===== src/rtl/soc_mode_pkg.sv =====
// Shared types and counter-width helper for the SoC mode controller.
package soc_mode_pkg;

    typedef enum logic [1:0] {
        MODE_HOLD  = 2'd0,
        MODE_RUN   = 2'd1,
        MODE_DRAIN = 2'd2,
        MODE_PROG  = 2'd3
    } mode_state_e;

    // Counters only ever hold values up to (count - 1), so clog2 of the largest count suffices.
    function automatic int unsigned cnt_width(input int unsigned a, input int unsigned b,
                                              input int unsigned c);
        int unsigned m;
        m = a;
        if (b > m) m = b;
        if (c > m) m = c;
        return (m < 2) ? 1 : $clog2(m);
    endfunction

    localparam int unsigned CNT_W_DEFAULT = cnt_width(1024, 16, 4096);

endpackage


===== src/rtl/soc_mode_debounce.sv =====
// Mode-pin synchroniser and debounce counter; dbm_o toggles after the synchronised
// pin has disagreed with it for DEBOUNCE_CYCLES consecutive cycles.
module soc_mode_debounce #(
    parameter int unsigned SYNC_STAGES     = 2,
    parameter int unsigned DEBOUNCE_CYCLES = 1024,
    parameter int unsigned CNT_W           = soc_mode_pkg::CNT_W_DEFAULT
) (
    input  logic clk_i,
    input  logic reset_i,
    input  logic pin_i,
    output logic dbm_o
);

    localparam logic [CNT_W-1:0] CNT_LAST = CNT_W'(DEBOUNCE_CYCLES - 1);

    logic [SYNC_STAGES-1:0] sync_q;
    logic [CNT_W-1:0]       cnt_q, cnt_d;
    logic                   dbm_q, dbm_d;
    logic                   pin_sync;

    assign pin_sync = sync_q[SYNC_STAGES-1];

    always_comb begin
        cnt_d = '0;
        dbm_d = dbm_q;
        if (pin_sync != dbm_q) begin
            if (cnt_q == CNT_LAST) begin
                dbm_d = ~dbm_q;
            end else begin
                cnt_d = cnt_q + 1'b1;
            end
        end
    end

    always_ff @(posedge clk_i) begin
        if (reset_i) begin
            sync_q <= '0;
            cnt_q  <= '0;
            dbm_q  <= 1'b0;
        end else begin
            sync_q <= {sync_q[SYNC_STAGES-2:0], pin_i};
            cnt_q  <= cnt_d;
            dbm_q  <= dbm_d;
        end
    end

    assign dbm_o = dbm_q;

endmodule


===== src/rtl/soc_mode_ctrl.sv =====
// Programmer-mode sequencer: drain/hold reset FSM plus glitch-free UART/QSPI pad routing.
// Build option SOC_MODE_QSPI_TIE_EN ties QSPI inputs off for bring-up without flash.
//
// state | meaning
// HOLD  | core and programmer in reset for RESET_HOLD_CYCLES, pads parked
// RUN   | core owns all UART and QSPI pads
// DRAIN | core still running, RX gated, waiting for core TX to go idle
// PROG  | core in reset, programmer owns UART channel PROG_CH
module soc_mode_ctrl
    import soc_mode_pkg::*;
#(
    parameter int unsigned UART_CH           = 1,
    parameter int unsigned PROG_CH           = 0,
    parameter int unsigned QSPI_LANES        = 4,
    parameter int unsigned SYNC_STAGES       = 2,
    parameter int unsigned DEBOUNCE_CYCLES   = 1024,
    parameter int unsigned RESET_HOLD_CYCLES = 16,
    parameter int unsigned DRAIN_TIMEOUT     = 4096
) (
    input  logic                  clk_i,
    input  logic                  reset_i,
    input  logic                  prog_mode_i,
    input  logic [UART_CH-1:0]    uart_rx_pad_i,
    output logic [UART_CH-1:0]    uart_tx_pad_o,
    output logic [UART_CH-1:0]    core_uart_rx_o,
    input  logic [UART_CH-1:0]    core_uart_tx_i,
    input  logic [UART_CH-1:0]    core_uart_busy_i,
    output logic                  prog_uart_rx_o,
    input  logic                  prog_uart_tx_i,
    output logic                  core_reset_o,
    output logic                  prog_reset_o,
    output logic                  prog_enable_o,
    output logic [1:0]            mode_o,
    input  logic                  core_qspi_sclk_i,
    input  logic                  core_qspi_cs_n_i,
    output logic                  pad_qspi_sclk_o,
    output logic                  pad_qspi_cs_n_o,
    input  logic [QSPI_LANES-1:0] core_qspi_do_i,
    input  logic [QSPI_LANES-1:0] core_qspi_oen_i,
    output logic [QSPI_LANES-1:0] pad_qspi_do_o,
    output logic [QSPI_LANES-1:0] pad_qspi_oen_o,
    input  logic [QSPI_LANES-1:0] pad_qspi_di_i,
    output logic [QSPI_LANES-1:0] core_qspi_di_o
);

    localparam int unsigned      CNT_W      = cnt_width(DEBOUNCE_CYCLES, RESET_HOLD_CYCLES,
                                                        DRAIN_TIMEOUT);
    localparam logic [CNT_W-1:0] HOLD_LOAD  = CNT_W'(RESET_HOLD_CYCLES - 1);
    localparam logic [CNT_W-1:0] DRAIN_LOAD = CNT_W'(DRAIN_TIMEOUT - 1);

    mode_state_e      state_q, state_d;
    logic [CNT_W-1:0] tmr_q, tmr_d;
    logic             core_reset_q, prog_reset_q, prog_enable_q;
    logic             dbm;
    logic             qspi_pass;

    soc_mode_debounce #(
        .SYNC_STAGES    (SYNC_STAGES),
        .DEBOUNCE_CYCLES(DEBOUNCE_CYCLES),
        .CNT_W          (CNT_W)
    ) u_debounce (
        .clk_i  (clk_i),
        .reset_i(reset_i),
        .pin_i  (prog_mode_i),
        .dbm_o  (dbm)
    );

    // One shared down-counter times both the reset hold and the drain timeout.
    always_comb begin
        state_d = state_q;
        tmr_d   = tmr_q;
        unique case (state_q)
            MODE_HOLD: begin
                if (tmr_q == '0) begin
                    state_d = dbm ? MODE_PROG : MODE_RUN;
                end else begin
                    tmr_d = tmr_q - 1'b1;
                end
            end
            MODE_RUN: begin
                if (dbm) begin
                    state_d = MODE_DRAIN;
                    tmr_d   = DRAIN_LOAD;
                end
            end
            MODE_DRAIN: begin
                if (!dbm) begin
                    state_d = MODE_RUN;
                end else if (core_uart_busy_i == '0 || tmr_q == '0) begin
                    state_d = MODE_PROG;
                end else begin
                    tmr_d = tmr_q - 1'b1;
                end
            end
            MODE_PROG: begin
                if (!dbm) begin
                    state_d = MODE_HOLD;
                    tmr_d   = HOLD_LOAD;
                end
            end
            default: begin
                state_d = MODE_HOLD;
                tmr_d   = HOLD_LOAD;
            end
        endcase
    end

    always_ff @(posedge clk_i) begin
        if (reset_i) begin
            state_q       <= MODE_HOLD;
            tmr_q         <= HOLD_LOAD;
            core_reset_q  <= 1'b1;
            prog_reset_q  <= 1'b1;
            prog_enable_q <= 1'b0;
        end else begin
            state_q       <= state_d;
            tmr_q         <= tmr_d;
            core_reset_q  <= (state_d == MODE_HOLD) || (state_d == MODE_PROG);
            prog_reset_q  <= (state_d != MODE_PROG);
            prog_enable_q <= (state_d == MODE_PROG);
        end
    end

    assign core_reset_o  = core_reset_q;
    assign prog_reset_o  = prog_reset_q;
    assign prog_enable_o = prog_enable_q;
    assign mode_o        = state_q;

    // Pad routing decodes only the state register, never the raw or debounced pin.
    always_comb begin
        uart_tx_pad_o  = '1;
        core_uart_rx_o = '1;
        prog_uart_rx_o = 1'b1;
        unique case (state_q)
            MODE_RUN: begin
                uart_tx_pad_o  = core_uart_tx_i;
                core_uart_rx_o = uart_rx_pad_i;
                prog_uart_rx_o = uart_rx_pad_i[PROG_CH];
            end
            MODE_DRAIN: begin
                uart_tx_pad_o = core_uart_tx_i;
            end
            MODE_PROG: begin
                uart_tx_pad_o[PROG_CH] = prog_uart_tx_i;
                prog_uart_rx_o         = uart_rx_pad_i[PROG_CH];
            end
            default: begin
                uart_tx_pad_o = '1;
            end
        endcase
    end

    assign qspi_pass = (state_q == MODE_RUN) || (state_q == MODE_DRAIN);

    always_comb begin
        pad_qspi_sclk_o = qspi_pass ? core_qspi_sclk_i : 1'b0;
        pad_qspi_cs_n_o = qspi_pass ? core_qspi_cs_n_i : 1'b1;
        pad_qspi_do_o   = qspi_pass ? core_qspi_do_i : '0;
`ifdef SOC_MODE_QSPI_TIE_EN
        pad_qspi_oen_o  = '1;
        core_qspi_di_o  = '0;
`else
        pad_qspi_oen_o  = qspi_pass ? core_qspi_oen_i : '1;
        core_qspi_di_o  = qspi_pass ? pad_qspi_di_i : '0;
`endif
    end

endmodule


===== config.mk =====
export PLATFORM = ihp-sg13g2
export DESIGN_NAME = soc_mode_ctrl
export DESIGN_NICKNAME = d
export VERILOG_FILES = /design/src/rtl/soc_mode_pkg.sv /design/src/rtl/soc_mode_debounce.sv /design/src/rtl/soc_mode_ctrl.sv
export SDC_FILE = /design/constraint.sdc
export NUM_CORES = 1
export LEC_CHECK = 0
export BUFFER_PORTS_ARGS = -buffer_cell sg13g2_buf_1
export CORE_AREA = 20 20 108 94
export DETAILED_ROUTE_END_ITERATION = 8
export DIE_AREA = 0 0 128 114
export PLACE_DENSITY = 0.82
export SLEW_MARGIN = 20
export SYNTH_ARGS = -nofsm -noshare
export SYNTH_HDL_FRONTEND = slang
export SYNTH_SLANG_ARGS = --single-unit

===== constraint.sdc =====
create_clock -name clk_i -period 1.5 [get_ports clk_i]
set_input_delay 0.225 -clock clk_i [delete_from_list [all_inputs] [get_ports clk_i]]
set_output_delay 0.225 -clock clk_i [all_outputs]
set_load 0.02 [all_outputs]

### Yosys cells after proc, flatten, opt, wreduce, memory -nomap -nowiden

Index checks and enable logic that the tools add are counted.

| cells by class | value |
|---|---|
| equal/unequal tests | 12 |
| add/sub/neg operators | 2 |
| reduce and logical (&&, ||, !) cells | 11 |
| multiplexer cells | 21 |
| bitwise operators | 3 |

Operator list:

| kind | count |
|---|---|
| 12-bit two-way mux | 5 |
| 12-bit one-hot mux with 4 select lines | 1 |
| 12-bit by 1-bit adder with 12-bit output (second input constant) | 1 |
| 12-bit by 10-bit == test with 1-bit output (second input constant) | 1 |
| 12-bit zero test | 1 |
| 2-bit two-way mux | 6 |
| 4-bit two-way mux | 3 |
| 12-bit by 1-bit subtractor with 12-bit output (second input constant) | 1 |
| 2-bit != test (second input constant) | 4 |
| 2-bit one-hot mux with 4 select lines | 1 |
| 2-bit == test (second input constant) | 3 |
| 5-bit AND reduction | 1 |
| 2-bit zero test | 2 |
| 1-bit two-way mux | 4 |
| 2-bit by 1-bit != test with 1-bit output (second input constant) | 2 |
| 2-bit OR reduction | 2 |
| 1-bit logical OR | 3 |
| 1-bit inverter | 3 |
| 3-bit OR reduction | 1 |
| 2-bit by 1-bit == test with 1-bit output (second input constant) | 1 |
| 1-bit one-hot mux with 2 select lines | 1 |
| 2-bit AND reduction | 1 |
| 1-bit != test | 1 |

| word-level totals | value |
|---|---|
| bits in registers | 32 |
| input port bits | 21 |
| output and inout bits | 22 |
| logic and storage cells | 57 |

### Logic depth before layout (Yosys ltp)

Gate-level depths: netlist (run 1).

| logic depth | value |
|---|---|
| depth after elaboration | 7 |
| depth in mapped cells | 8 |
| depth with buffers taken out | 5 |

### Modules after synthesis

From an unflattened synthesis (run 1), not the netlist that was laid out.

| unflattened totals | value |
|---|---|
| cell total of the unflattened synthesis | 224 |
| area total of the unflattened synthesis | 3445.4 µm² |

By module, submodules not included:

| module | area each (µm²) | cells an instance | sequential area each (µm²) | times used |
|---|---|---|---|---|
| soc_mode_ctrl | 2119.1 | 150 | 832.8 | 1 |
| soc_mode_debounce | 1326.3 | 74 | 734.8 | 1 |

### Worst setup path after synthesis (run 1)

Ideal clock, no wire load.

| timing path | value |
|---|---|
| kind | register to output |
| from | register state_q[0], in the netlist mode_o[0] |
| to | output core_qspi_di_o[0] |
| slack | 0.302 ns |
| arrival | 0.973 ns |
| cell stages (with the launch flop) | 5 |
| buffers on the path | 2 |
| required time | 1.275 ns |
| cell sequence | dfrbpq_1 buf_1 xor2_1 buf_1 and2_1 |

| between the ends | value |
|---|---|
| longest elaborated chain between the ends | 3 |
| elaborated cells between the ends (all ways) | 4 |

RTL lines:

| element | RTL line | text |
|---|---|---|
| start: declaration | soc_mode_ctrl.sv:51 | `mode_state_e state_q, state_d;` |
| start signal: assignment | soc_mode_ctrl.sv:116 | `state_q <= state_d;` |
| 2-bit by 1-bit == test with 1-bit output or 2-bit == test (tied branches) | soc_mode_ctrl.sv:153 | `assign qspi_pass = (state_q == MODE_RUN) \|\| (state_q == MODE_DRAIN);` |
| 1-bit logical OR (*) | soc_mode_ctrl.sv:153 |  |
| 4-bit two-way mux (*) | soc_mode_ctrl.sv:164 | `core_qspi_di_o = qspi_pass ? pad_qspi_di_i : '0;` |
| end: declaration | soc_mode_ctrl.sv:43 | `output logic [QSPI_LANES-1:0] core_qspi_di_o` |

Every way passes the cells marked *; elsewhere a longest branch is shown, timed or not.

### Final worst setup path (run 1)

| timing path | value |
|---|---|
| from | register state_q[1], in the netlist mode_o[1] |
| to | output core_qspi_di_o[1] |

Same word-level chain as after synthesis.

==> impl_metrics.toml, run 1 <==
[status]
status = "finished, final reports clean"

[place]
dpl_cell_area_sq_um = 3799
io_buffers = 42
gp_congestion = 0.4690
dpl.hpwl_um = 4625

[global_routing]
grt_pass1_vias = 1593
grt_overflow = 0
grt_max_degree = 9
track_usage_pct = 5.839
antenna_found_initial = 0
grt_pass1_wl_um = 9280

[hold_path]
hold_class = "primary input to flip-flop"
holdPathStages = 2

[logic_synthesis]
yosysSeqAreaShare_pct = 47.74
yosys_warnings = 1
syn_area_sq_um = 3284
synth_cell_types = 32
ys.flop_type = "dfrbpq_1"
yosys_register_bits = 32
syn_inst = 208
avgSynthCellArea_sq_um = 15.79

[clocking]
cts.path.max_buffers = 2
clock_latency_ps = 220
clock-sinks = 32
cts.htree.levels = 3
cts_buffers = 9
cts_tree = "built"
cts_root_buf = "buf_4"
path_clk_slew_ps = 40
cts_resized = 0

[floorplanning]
initial_core_util_pct = 54.95
die_w_um = 128
core_area_sq_um = 5977
die_h_um = 114
dieArea_sq_um = 14590
nWellTaps = 0
pin_count = 43
rows = 18

[sta]
tns_ps = 0
rsz0062_at_grt = "no"
fin_worst_skew_ps = 4.356
maxSlewHeadroom_pct = 89.49
max_slew.worst_pin.slew_ps = 263.5
finalSetupViolCount = 0
max_clock_freq_mhz = 723.1
fin_crit_sh_pct = 92.20
drv_slew = 0
finalHoldViolCount = 0
finalCriticalPeriod_ps = 1383
drv_fanout = 0

[flow_run]
maxCapViolations = 0

[route]
routed-wl-metal4_um = 75
finalWirelength_um = 5762
via_count = 1569
viasPerCell = 5.265
routed-wl-metal3_um = 2846
firstDrtPassIters = 4
drt_iter0_drc = 51
ant_nets = 0
metal2_length_um = 2840
wl_per_cell_um = 19.34
route.detailed.drc = 0

[critical_path]
r2r_setup_slack_ps = 130
critPathLaunch = "mode_o[1]$_SDFF_PP0_"
worstPathMaxFanout = 8
arrival_ps = 1160
cp-endpoint = "core_qspi_di_o[1]"
rr_endpoint = "tmr_q[1]$_SDFFE_PP1P_"
cp.required_ps = 1270
r2r_cells = 6
r2r_start = "tmr_q[1]$_SDFFE_PP1P_"
critPathKind = "flip-flop to primary output"
endpoint_kind = "primary output"
startpoint_type = "flip-flop"

[power_and_ir_drop]
p_sw_share_pct = 13.85
p_per_area_nw_per_um2 = 406.7
p_clk_share_pct = 25.6
cellLeakagePower_uw = 0.1404
max-vdd-ir-drop_v = 0.004306
p_switching_uw = 222.6
p_seq_share_pct = 71.5
p_comb_share_pct = 2.9
p_int_uw = 1384

[cells_and_area]
seqCellArea_sq_um = 1568
fill_cells = 312
final_layout_size_suffix_gt1_share_pct = 5.034
finalInstanceArea_sq_um = 3952
antenna_cells = 0
syn2layout_area_growth_pct = 20.33
multi_input_area_sq_um = 1542
layout.nets = 321
placed cells by master (no fill, tap or decap):
master,n
nor3_1,14
inv_1,6
nor2b_1,7
nand2_1,9
nor4_1,1
inv_2,1
a22oi_1,3
nand4_1,4
and2_1,14
nor4_2,1
a221oi_1,1
buf_4,9
or3_1,2
nor2_1,26
tiehi,32
or2_1,3
nor3_2,2
xor2_1,9
o21ai_1,13
and4_1,1
nand2b_1,15
dfrbpq_1,32
buf_1,58
a21oi_1,16
a21o_1,4
or4_1,1
nand3_1,5
mux2_1,2
nand3b_1,1
buf_2,2
xnor2_1,4
cells by family after synthesis:
kind of cell    count (synthesis)  synth area share, %
compound gates                 37                10.99
xor+xnor                       13                5.746
buf+inv                        17                5.083
flops                          32                47.74
mux                             2                1.105
other cells                     1               0.2210
simple gates                  106                29.12
power groups by stage:
stage / logic [uW] / registers, uW / clock network, uW
6_report: 46.0 / 1150 / 412
5_1_grt: 52.8 / 1150 / 458
4_1_cts: 45.2 / 1150 / 423
3_5_place_dp: 44.7 / 1160 / 0
3_3_place_gp: 44.2 / 1160 / 0
2_1_floorplan: 28.5 / 1160 / 0
worst min-delay path by stage:
stage | endpoint | start | slack [ps]
2_1_floorplan | u_debounce.sync_q[1]$_SDFF_PP0_ | u_debounce.sync_q[0]$_SDFF_PP0_ | 250
3_5_place_dp | u_debounce.sync_q[1]$_SDFF_PP0_ | u_debounce.sync_q[0]$_SDFF_PP0_ | 250
3_3_place_gp | u_debounce.sync_q[1]$_SDFF_PP0_ | u_debounce.sync_q[0]$_SDFF_PP0_ | 250
6_report | u_debounce.sync_q[0]$_SDFF_PP0_ | prog_mode_i | 150
4_1_cts | u_debounce.sync_q[0]$_SDFF_PP0_ | prog_mode_i | 150
5_1_grt | u_debounce.sync_q[0]$_SDFF_PP0_ | prog_mode_i | 130
state kept, by name, indices dropped and copies added (netlist names):
signal and flops:
tmr_q 12, u_debounce.cnt_q 12, mode_o 2, u_debounce.sync_q 2, core_reset_o 1, prog_enable_o 1, prog_reset_o 1, u_debounce.dbm_o 1
cell type report:
type | instances | share of cell area (%)
clock buffer | 9 | 3.306
tie | 32 | 5.877
inverter | 7 | 1.010
timing repair buffer | 60 | 11.11
multi-input combinational | 158 | 39.03
sequential | 32 | 39.67
metrics by stage:
step	setup slack, ps	hold WS, ps	cells	utilization (%)	total power, uW
final	117.1	152.8	298	66.12	1607
after global routing	16.76	129.7	298	66.12	1660
after CTS	13.76	145.1	295	65.76	1617
after detailed placement	160.0	251.1	286	63.57	1206
after global placement	230.7	252.3	286	63.57	1205
after floorplan	302.3	246.4	239	-	1189
critical path, stage by stage, from the launching register on:
cell and delay, ps:
dfrbpq_1 280, xor2_1 230, buf_1 190, and2_1 110, buf_1 130
layer usage:
| metal | vias to the layer above | GRT usage [%] | part of all wire [%] |
|---|---|---|---|
| Metal2 | 672 | 14.08 | 49 |
| Metal1 | 876 | - | - |
| Metal3 | 21 | 9.797 | 49 |
| Metal5 | - | 0 | 0 |
| Metal4 | 0 | 0 | 1.3 |
cell usage after synthesis (2+ instances only):
cell type	number	area, sq um
a21o_1	4	50.80
a21oi_1	16	145.2
a22oi_1	3	32.55
and2_1	14	127.0
buf_1	6	43.55
buf_4	2	29.03
dfrbpq_1	32	1568
inv_1	6	32.66
mux2_1	2	36.29
nand2_1	9	65.32
nand2b_1	15	136.1
nand3_1	5	45.36
nand4_1	4	43.55
nor2_1	26	188.7
nor2b_1	7	63.50
nor3_1	14	127.0
nor3_2	2	32.66
o21ai_1	13	117.9
or2_1	3	27.22
or3_1	2	25.40
xnor2_1	4	58.06
xor2_1	9	130.6
timing repair:
action,in CTS,in global routing
hold buffers,0,0
endpoints found under the setup margin,0,6
setup buffers,0,3
endpoints found under the hold margin,0,0
No activity file was read; power rests on OpenSTA's default activity.
==> run 2: changes to the inputs <==
- PLACE_DENSITY: 0.82 -> 0.79
==> impl_metrics.toml, run 2 (synthesized netlist as in run 1, its figures left out) <==
[status]
status = "finished, final reports clean"

[sta]
fin_worst_skew_ps = 3.688
drv_fanout = 0
drv_slew = 0
finalHoldViolCount = 0
finalSetupViolCount = 0
max_clock_freq_mhz = 750.2
tns_ps = 0
finalCriticalPeriod_ps = 1333
max_slew.worst_pin.slew_ps = 245.2
rsz0062_at_grt = "no"
maxSlewHeadroom_pct = 90.22
fin_crit_sh_pct = 88.86

[place]
dpl.hpwl_um = 4694
gp_congestion = 0.4768
io_buffers = 42

[power_and_ir_drop]
p_per_area_nw_per_um2 = 409.0
p_total_uw = 1605
p_comb_share_pct = 2.9
cellLeakagePower_uw = 0.1416
p_sw_share_pct = 13.74
p_int_uw = 1384
max-vdd-ir-drop_v = 0.002416
p_switching_uw = 220.6
p_seq_share_pct = 71.6
p_clk_share_pct = 25.4

[route]
route.detailed.drc = 0
viasPerCell = 5.422
finalWirelength_um = 5805
firstDrtPassIters = 4
drt_iter0_drc = 66
wl_per_cell_um = 19.74
ant_nets = 0
via_count = 1594

[critical_path]
critPathKind = "flip-flop to primary output"
r2r_cells = 6
critPathLaunch = "mode_o[0]$_SDFF_PP0_"
r2r_start = "tmr_q[1]$_SDFFE_PP1P_"
startpoint_type = "flip-flop"
r2r_setup_slack_ps = 200
worstPathMaxFanout = 8
endpoint_kind = "primary output"
arrival_ps = 1110
rr_endpoint = "tmr_q[1]$_SDFFE_PP1P_"
cp.required_ps = 1270

[floorplanning]
core_area_sq_um = 5977
pin_count = 43
die_h_um = 114
die_w_um = 128
nWellTaps = 0
rows = 18
dieArea_sq_um = 14590
initial_core_util_pct = 54.95

[hold_path]
holdPathStages = 2
min_to = "u_debounce.sync_q[0]$_SDFF_PP0_"
hold_class = "primary input to flip-flop"
worstHoldStart = "prog_mode_i"

[global_routing]
grt_pass1_vias = 1531
grt_max_degree = 9
antenna_found_initial = 0
grt_pass1_wl_um = 9208
track_usage_pct = 5.896
grt_overflow = 0

[cells_and_area]
layout.nets = 317
final_cell_mix = "buf_1 (55), dfrbpq_1 (32), tiehi (32)"
antenna_cells = 0
final_common_cell = "buf_1"
final_layout_size_suffix_gt1_share_pct = 5.102
syn2layout_area_growth_pct = 19.50
top_regs = "tmr_q (12), u_debounce.cnt_q (12)"

[clocking]
cts_tree = "built"
path_clk_slew_ps = 40
clock-sinks = 32
cts.path.max_buffers = 2
cts.htree.levels = 3
clock_latency_ps = 220
cts_root_buf = "buf_4"
cts_buffers = 9

[flow_run]
maxCapViolations = 0
run 2: changes by cell type in the layout (fill, tap and decap cells not counted), sizes merged:
cell	before	now
buf	69	65
run 2: worst max path at each step:
stage / to
2_1_floorplan: core_qspi_di_o[0]
3_3_place_gp: tmr_q[1]$_SDFFE_PP1P_
3_5_place_dp: tmr_q[1]$_SDFFE_PP1P_
4_1_cts: pad_qspi_do_o[1]
5_1_grt: core_uart_rx_o
6_report: core_uart_rx_o
run 2: critical path, cell delays in order, from the launching register on:
cell and delay [ps]:
dfrbpq_1 260, buf_2 150, inv_1 110, nor2_2 160
nand2b_1 80, buf_1 120
run 2: per-stage QoR:
step	cell area (sq um)	instances	setup slack, ps	utilization [%]	hold slack [ps]
floorplan	3509	239	302.3	-	246.4
global route	3925	294	52.07	65.66	121.3
finish	3925	294	167.1	65.66	147.7
CTS	3914	293	40.87	65.48	134.5
detailed placement	3783	284	224.8	63.30	249.8
global placement	3783	284	256.1	63.30	249.6
run 2: power by group through the flow:
stage / registers, uW / logic (uW) / clock network, uW
detailed placement: 1160 / 45.3 / 0
CTS: 1150 / 45.5 / 422
floorplan: 1160 / 28.5 / 0
global route: 1150 / 53.0 / 458
finish: 1150 / 46.9 / 408
global placement: 1160 / 44.7 / 0
run 2: what timing repair did:
item	4_1_cts	5_1_grt
gates resized for setup	0	1
hold buffers	0	0
setup buffers	0	1
endpoints found under the setup margin	0	9
run 2: per-layer routing:
layer	part of all wire (%)	up-vias	wire length, um	track usage [%]
Metal4	2.5	0	147	0
Metal2	51	686	2943	14.38
Metal1	-	869	-	-
Metal5	0	-	0	0
Metal3	47	39	2715	9.772
run 2: area by class of cell:
cell class | count | area [sq um]
Clock buffer | 9 | 130.6
Multi-Input combinational cell | 158 | 1546
Sequential cell | 32 | 1568
Tie cell | 32 | 232.2
Timing Repair Buffer | 56 | 408.2
Fill cell | 315 | 2052
Inverter | 7 | 39.92
==> run 3: changes to the inputs <==
--- a/constraint.sdc
+++ b/constraint.sdc
@@ -3,2 +3,2 @@
 set_output_delay 0.225 -clock clk_i [all_outputs]
-set_load 0.02 [all_outputs]
+set_load 0.01 [all_outputs]
==> impl_metrics.toml, run 3 (synthesized netlist as in run 1, its figures left out) <==
[critical_path]
r2r_cells = 8
cp-endpoint = "pad_qspi_do_o[2]"
r2r_setup_slack_ps = 190
cp.required_ps = 1270
critPathLaunch = "mode_o[0]$_SDFF_PP0_"
path_cells = "buf_2 -> xor2_1 -> buf_2 -> and2_1 -> buf_1"
r2r_start = "mode_o[0]$_SDFF_PP0_"
cpPeakStageDelay_ps = 250
arrival_ps = 1140
cp_slowest_cell = "dfrbpq_1"
critPathKind = "flip-flop to primary output"
startpoint_type = "flip-flop"
endpoint_kind = "primary output"
rr_endpoint = "tmr_q[5]$_SDFFE_PP0P_"
worst_path_most_repeated_cell = "buf_2"
worstPathMaxFanout = 8

[status]
status = "finished, final reports clean"

[cells_and_area]
final_cell_mix = "buf_1 (54), dfrbpq_1 (32), tiehi (32)"
final_layout_size_suffix_gt1_share_pct = 5.442
fill_cells = 327
final_common_cell = "buf_1"
finalNonFillerCells = 294
antenna_cells = 0
syn2layout_area_growth_pct = 19.56
layout.nets = 317
top_regs = "tmr_q (12), u_debounce.cnt_q (12)"

[global_routing]
antenna_found_initial = 0
grt_pass1_vias = 1591
grt_max_degree = 9
grt_pass1_wl_um = 9770
track_usage_pct = 6.194
grt_overflow = 0

[route]
finalWirelength_um = 6092
wl_per_cell_um = 20.72
drt_iter0_drc = 93
firstDrtPassIters = 4
via_count = 1579
ant_nets = 0
viasPerCell = 5.371
route.detailed.drc = 0

[floorplanning]
dieArea_sq_um = 14590
rows = 18
die_w_um = 128
pin_count = 43
nWellTaps = 0
initial_core_util_pct = 54.95
die_h_um = 114
core_area_sq_um = 5977

[hold_path]
holdPathStages = 2
hold_class = "primary input to flip-flop"

[sta]
fin_crit_sh_pct = 91.04
fin_worst_skew_ps = 7.801
finalHoldViolCount = 0
holdWs_ps = 147.7
rsz0062_at_grt = "no"
maxSlewHeadroom_pct = 88.24
drv_fanout = 0
max_slew.worst_pin.slew_ps = 294.8
finalSetupViolCount = 0
tns_ps = 0
drv_slew = 0
finalCriticalPeriod_ps = 1366
max_clock_freq_mhz = 732.3

[place]
dpl.hpwl_um = 4810
dp.cells = 283
io_buffers = 42
gp_congestion = 0.4744

[power_and_ir_drop]
max-vdd-ir-drop_v = 0.002578
p_per_area_nw_per_um2 = 412.3
cellLeakagePower_uw = 0.1377

[clocking]
clock-sinks = 32
cts_tree = "built"
cts_buffers = 9
cts.path.max_buffers = 2
path_clk_slew_ps = 40
cts.htree.levels = 3
ctsHoldBuffers = 0
clock_latency_ps = 230
cts_root_buf = "buf_4"

[flow_run]
maxCapViolations = 0
## run 3: cell type report
class	instances	area, sq um	area share, %
clock buffer	9	130.6	3.327
timing repair buffer	56	410.1	10.44
inverter	7	39.92	1.017
multi-input combinational	158	1546	39.37
sequential	32	1568	39.93
tie	32	232.2	5.915
## run 3: worst min-delay path by stage
| stage | slack (ps) | endpoint | from |
|---|---|---|---|
| final | 150 | u_debounce.sync_q[0]$_SDFF_PP0_ | prog_mode_i |
| after global routing | 120 | u_debounce.sync_q[0]$_SDFF_PP0_ | prog_mode_i |
| after detailed placement | 250 | u_debounce.sync_q[1]$_SDFF_PP0_ | u_debounce.sync_q[0]$_SDFF_PP0_ |
| after CTS | 140 | u_debounce.sync_q[0]$_SDFF_PP0_ | prog_mode_i |
| after floorplan | 250 | u_debounce.sync_q[1]$_SDFF_PP0_ | u_debounce.sync_q[0]$_SDFF_PP0_ |
| after global placement | 250 | u_debounce.sync_q[1]$_SDFF_PP0_ | u_debounce.sync_q[0]$_SDFF_PP0_ |
## run 3: through the flow
step | total power (uW) | worst slack, ps | util [%] | cell area, sq um
after CTS | 1624 | 1.715 | 65.36 | 3906
after global placement | 1206 | 264.6 | 63.18 | 3776
after detailed placement | 1207 | 212.9 | 63.18 | 3776
after global routing | 1662 | 46.98 | 65.70 | 3926
after floorplan | 1189 | 319.9 | - | 3509
final | 1619 | 134.5 | 65.70 | 3926
## run 3: report_power, final
group	switching [uW]	total (uW)	internal, uW
Sequential	5.16	1150	1140
Combinational	25.9	47.2	21.2
Clock	203	423	219
## run 3: critical path, delay by kind of cell, from the launching register on
family | cells | cell delay, ps
buf+inv | 3 | 390
flops | 1 | 250
xor+xnor | 1 | 170
simple gates | 1 | 100
## run 3: repair_timing
item                                    4_1_cts  5_1_grt
endpoints found under the setup margin        0        9
setup buffers                                 0        2
resized for setup                             0        2
## run 3: per-layer routing
metal	track usage, %	up-vias	routed length (um)
Metal2	15.14	677	3144
Metal4	0	2	113
Metal3	10.24	28	2816
Metal5	0	-	18
Metal1	-	872	-
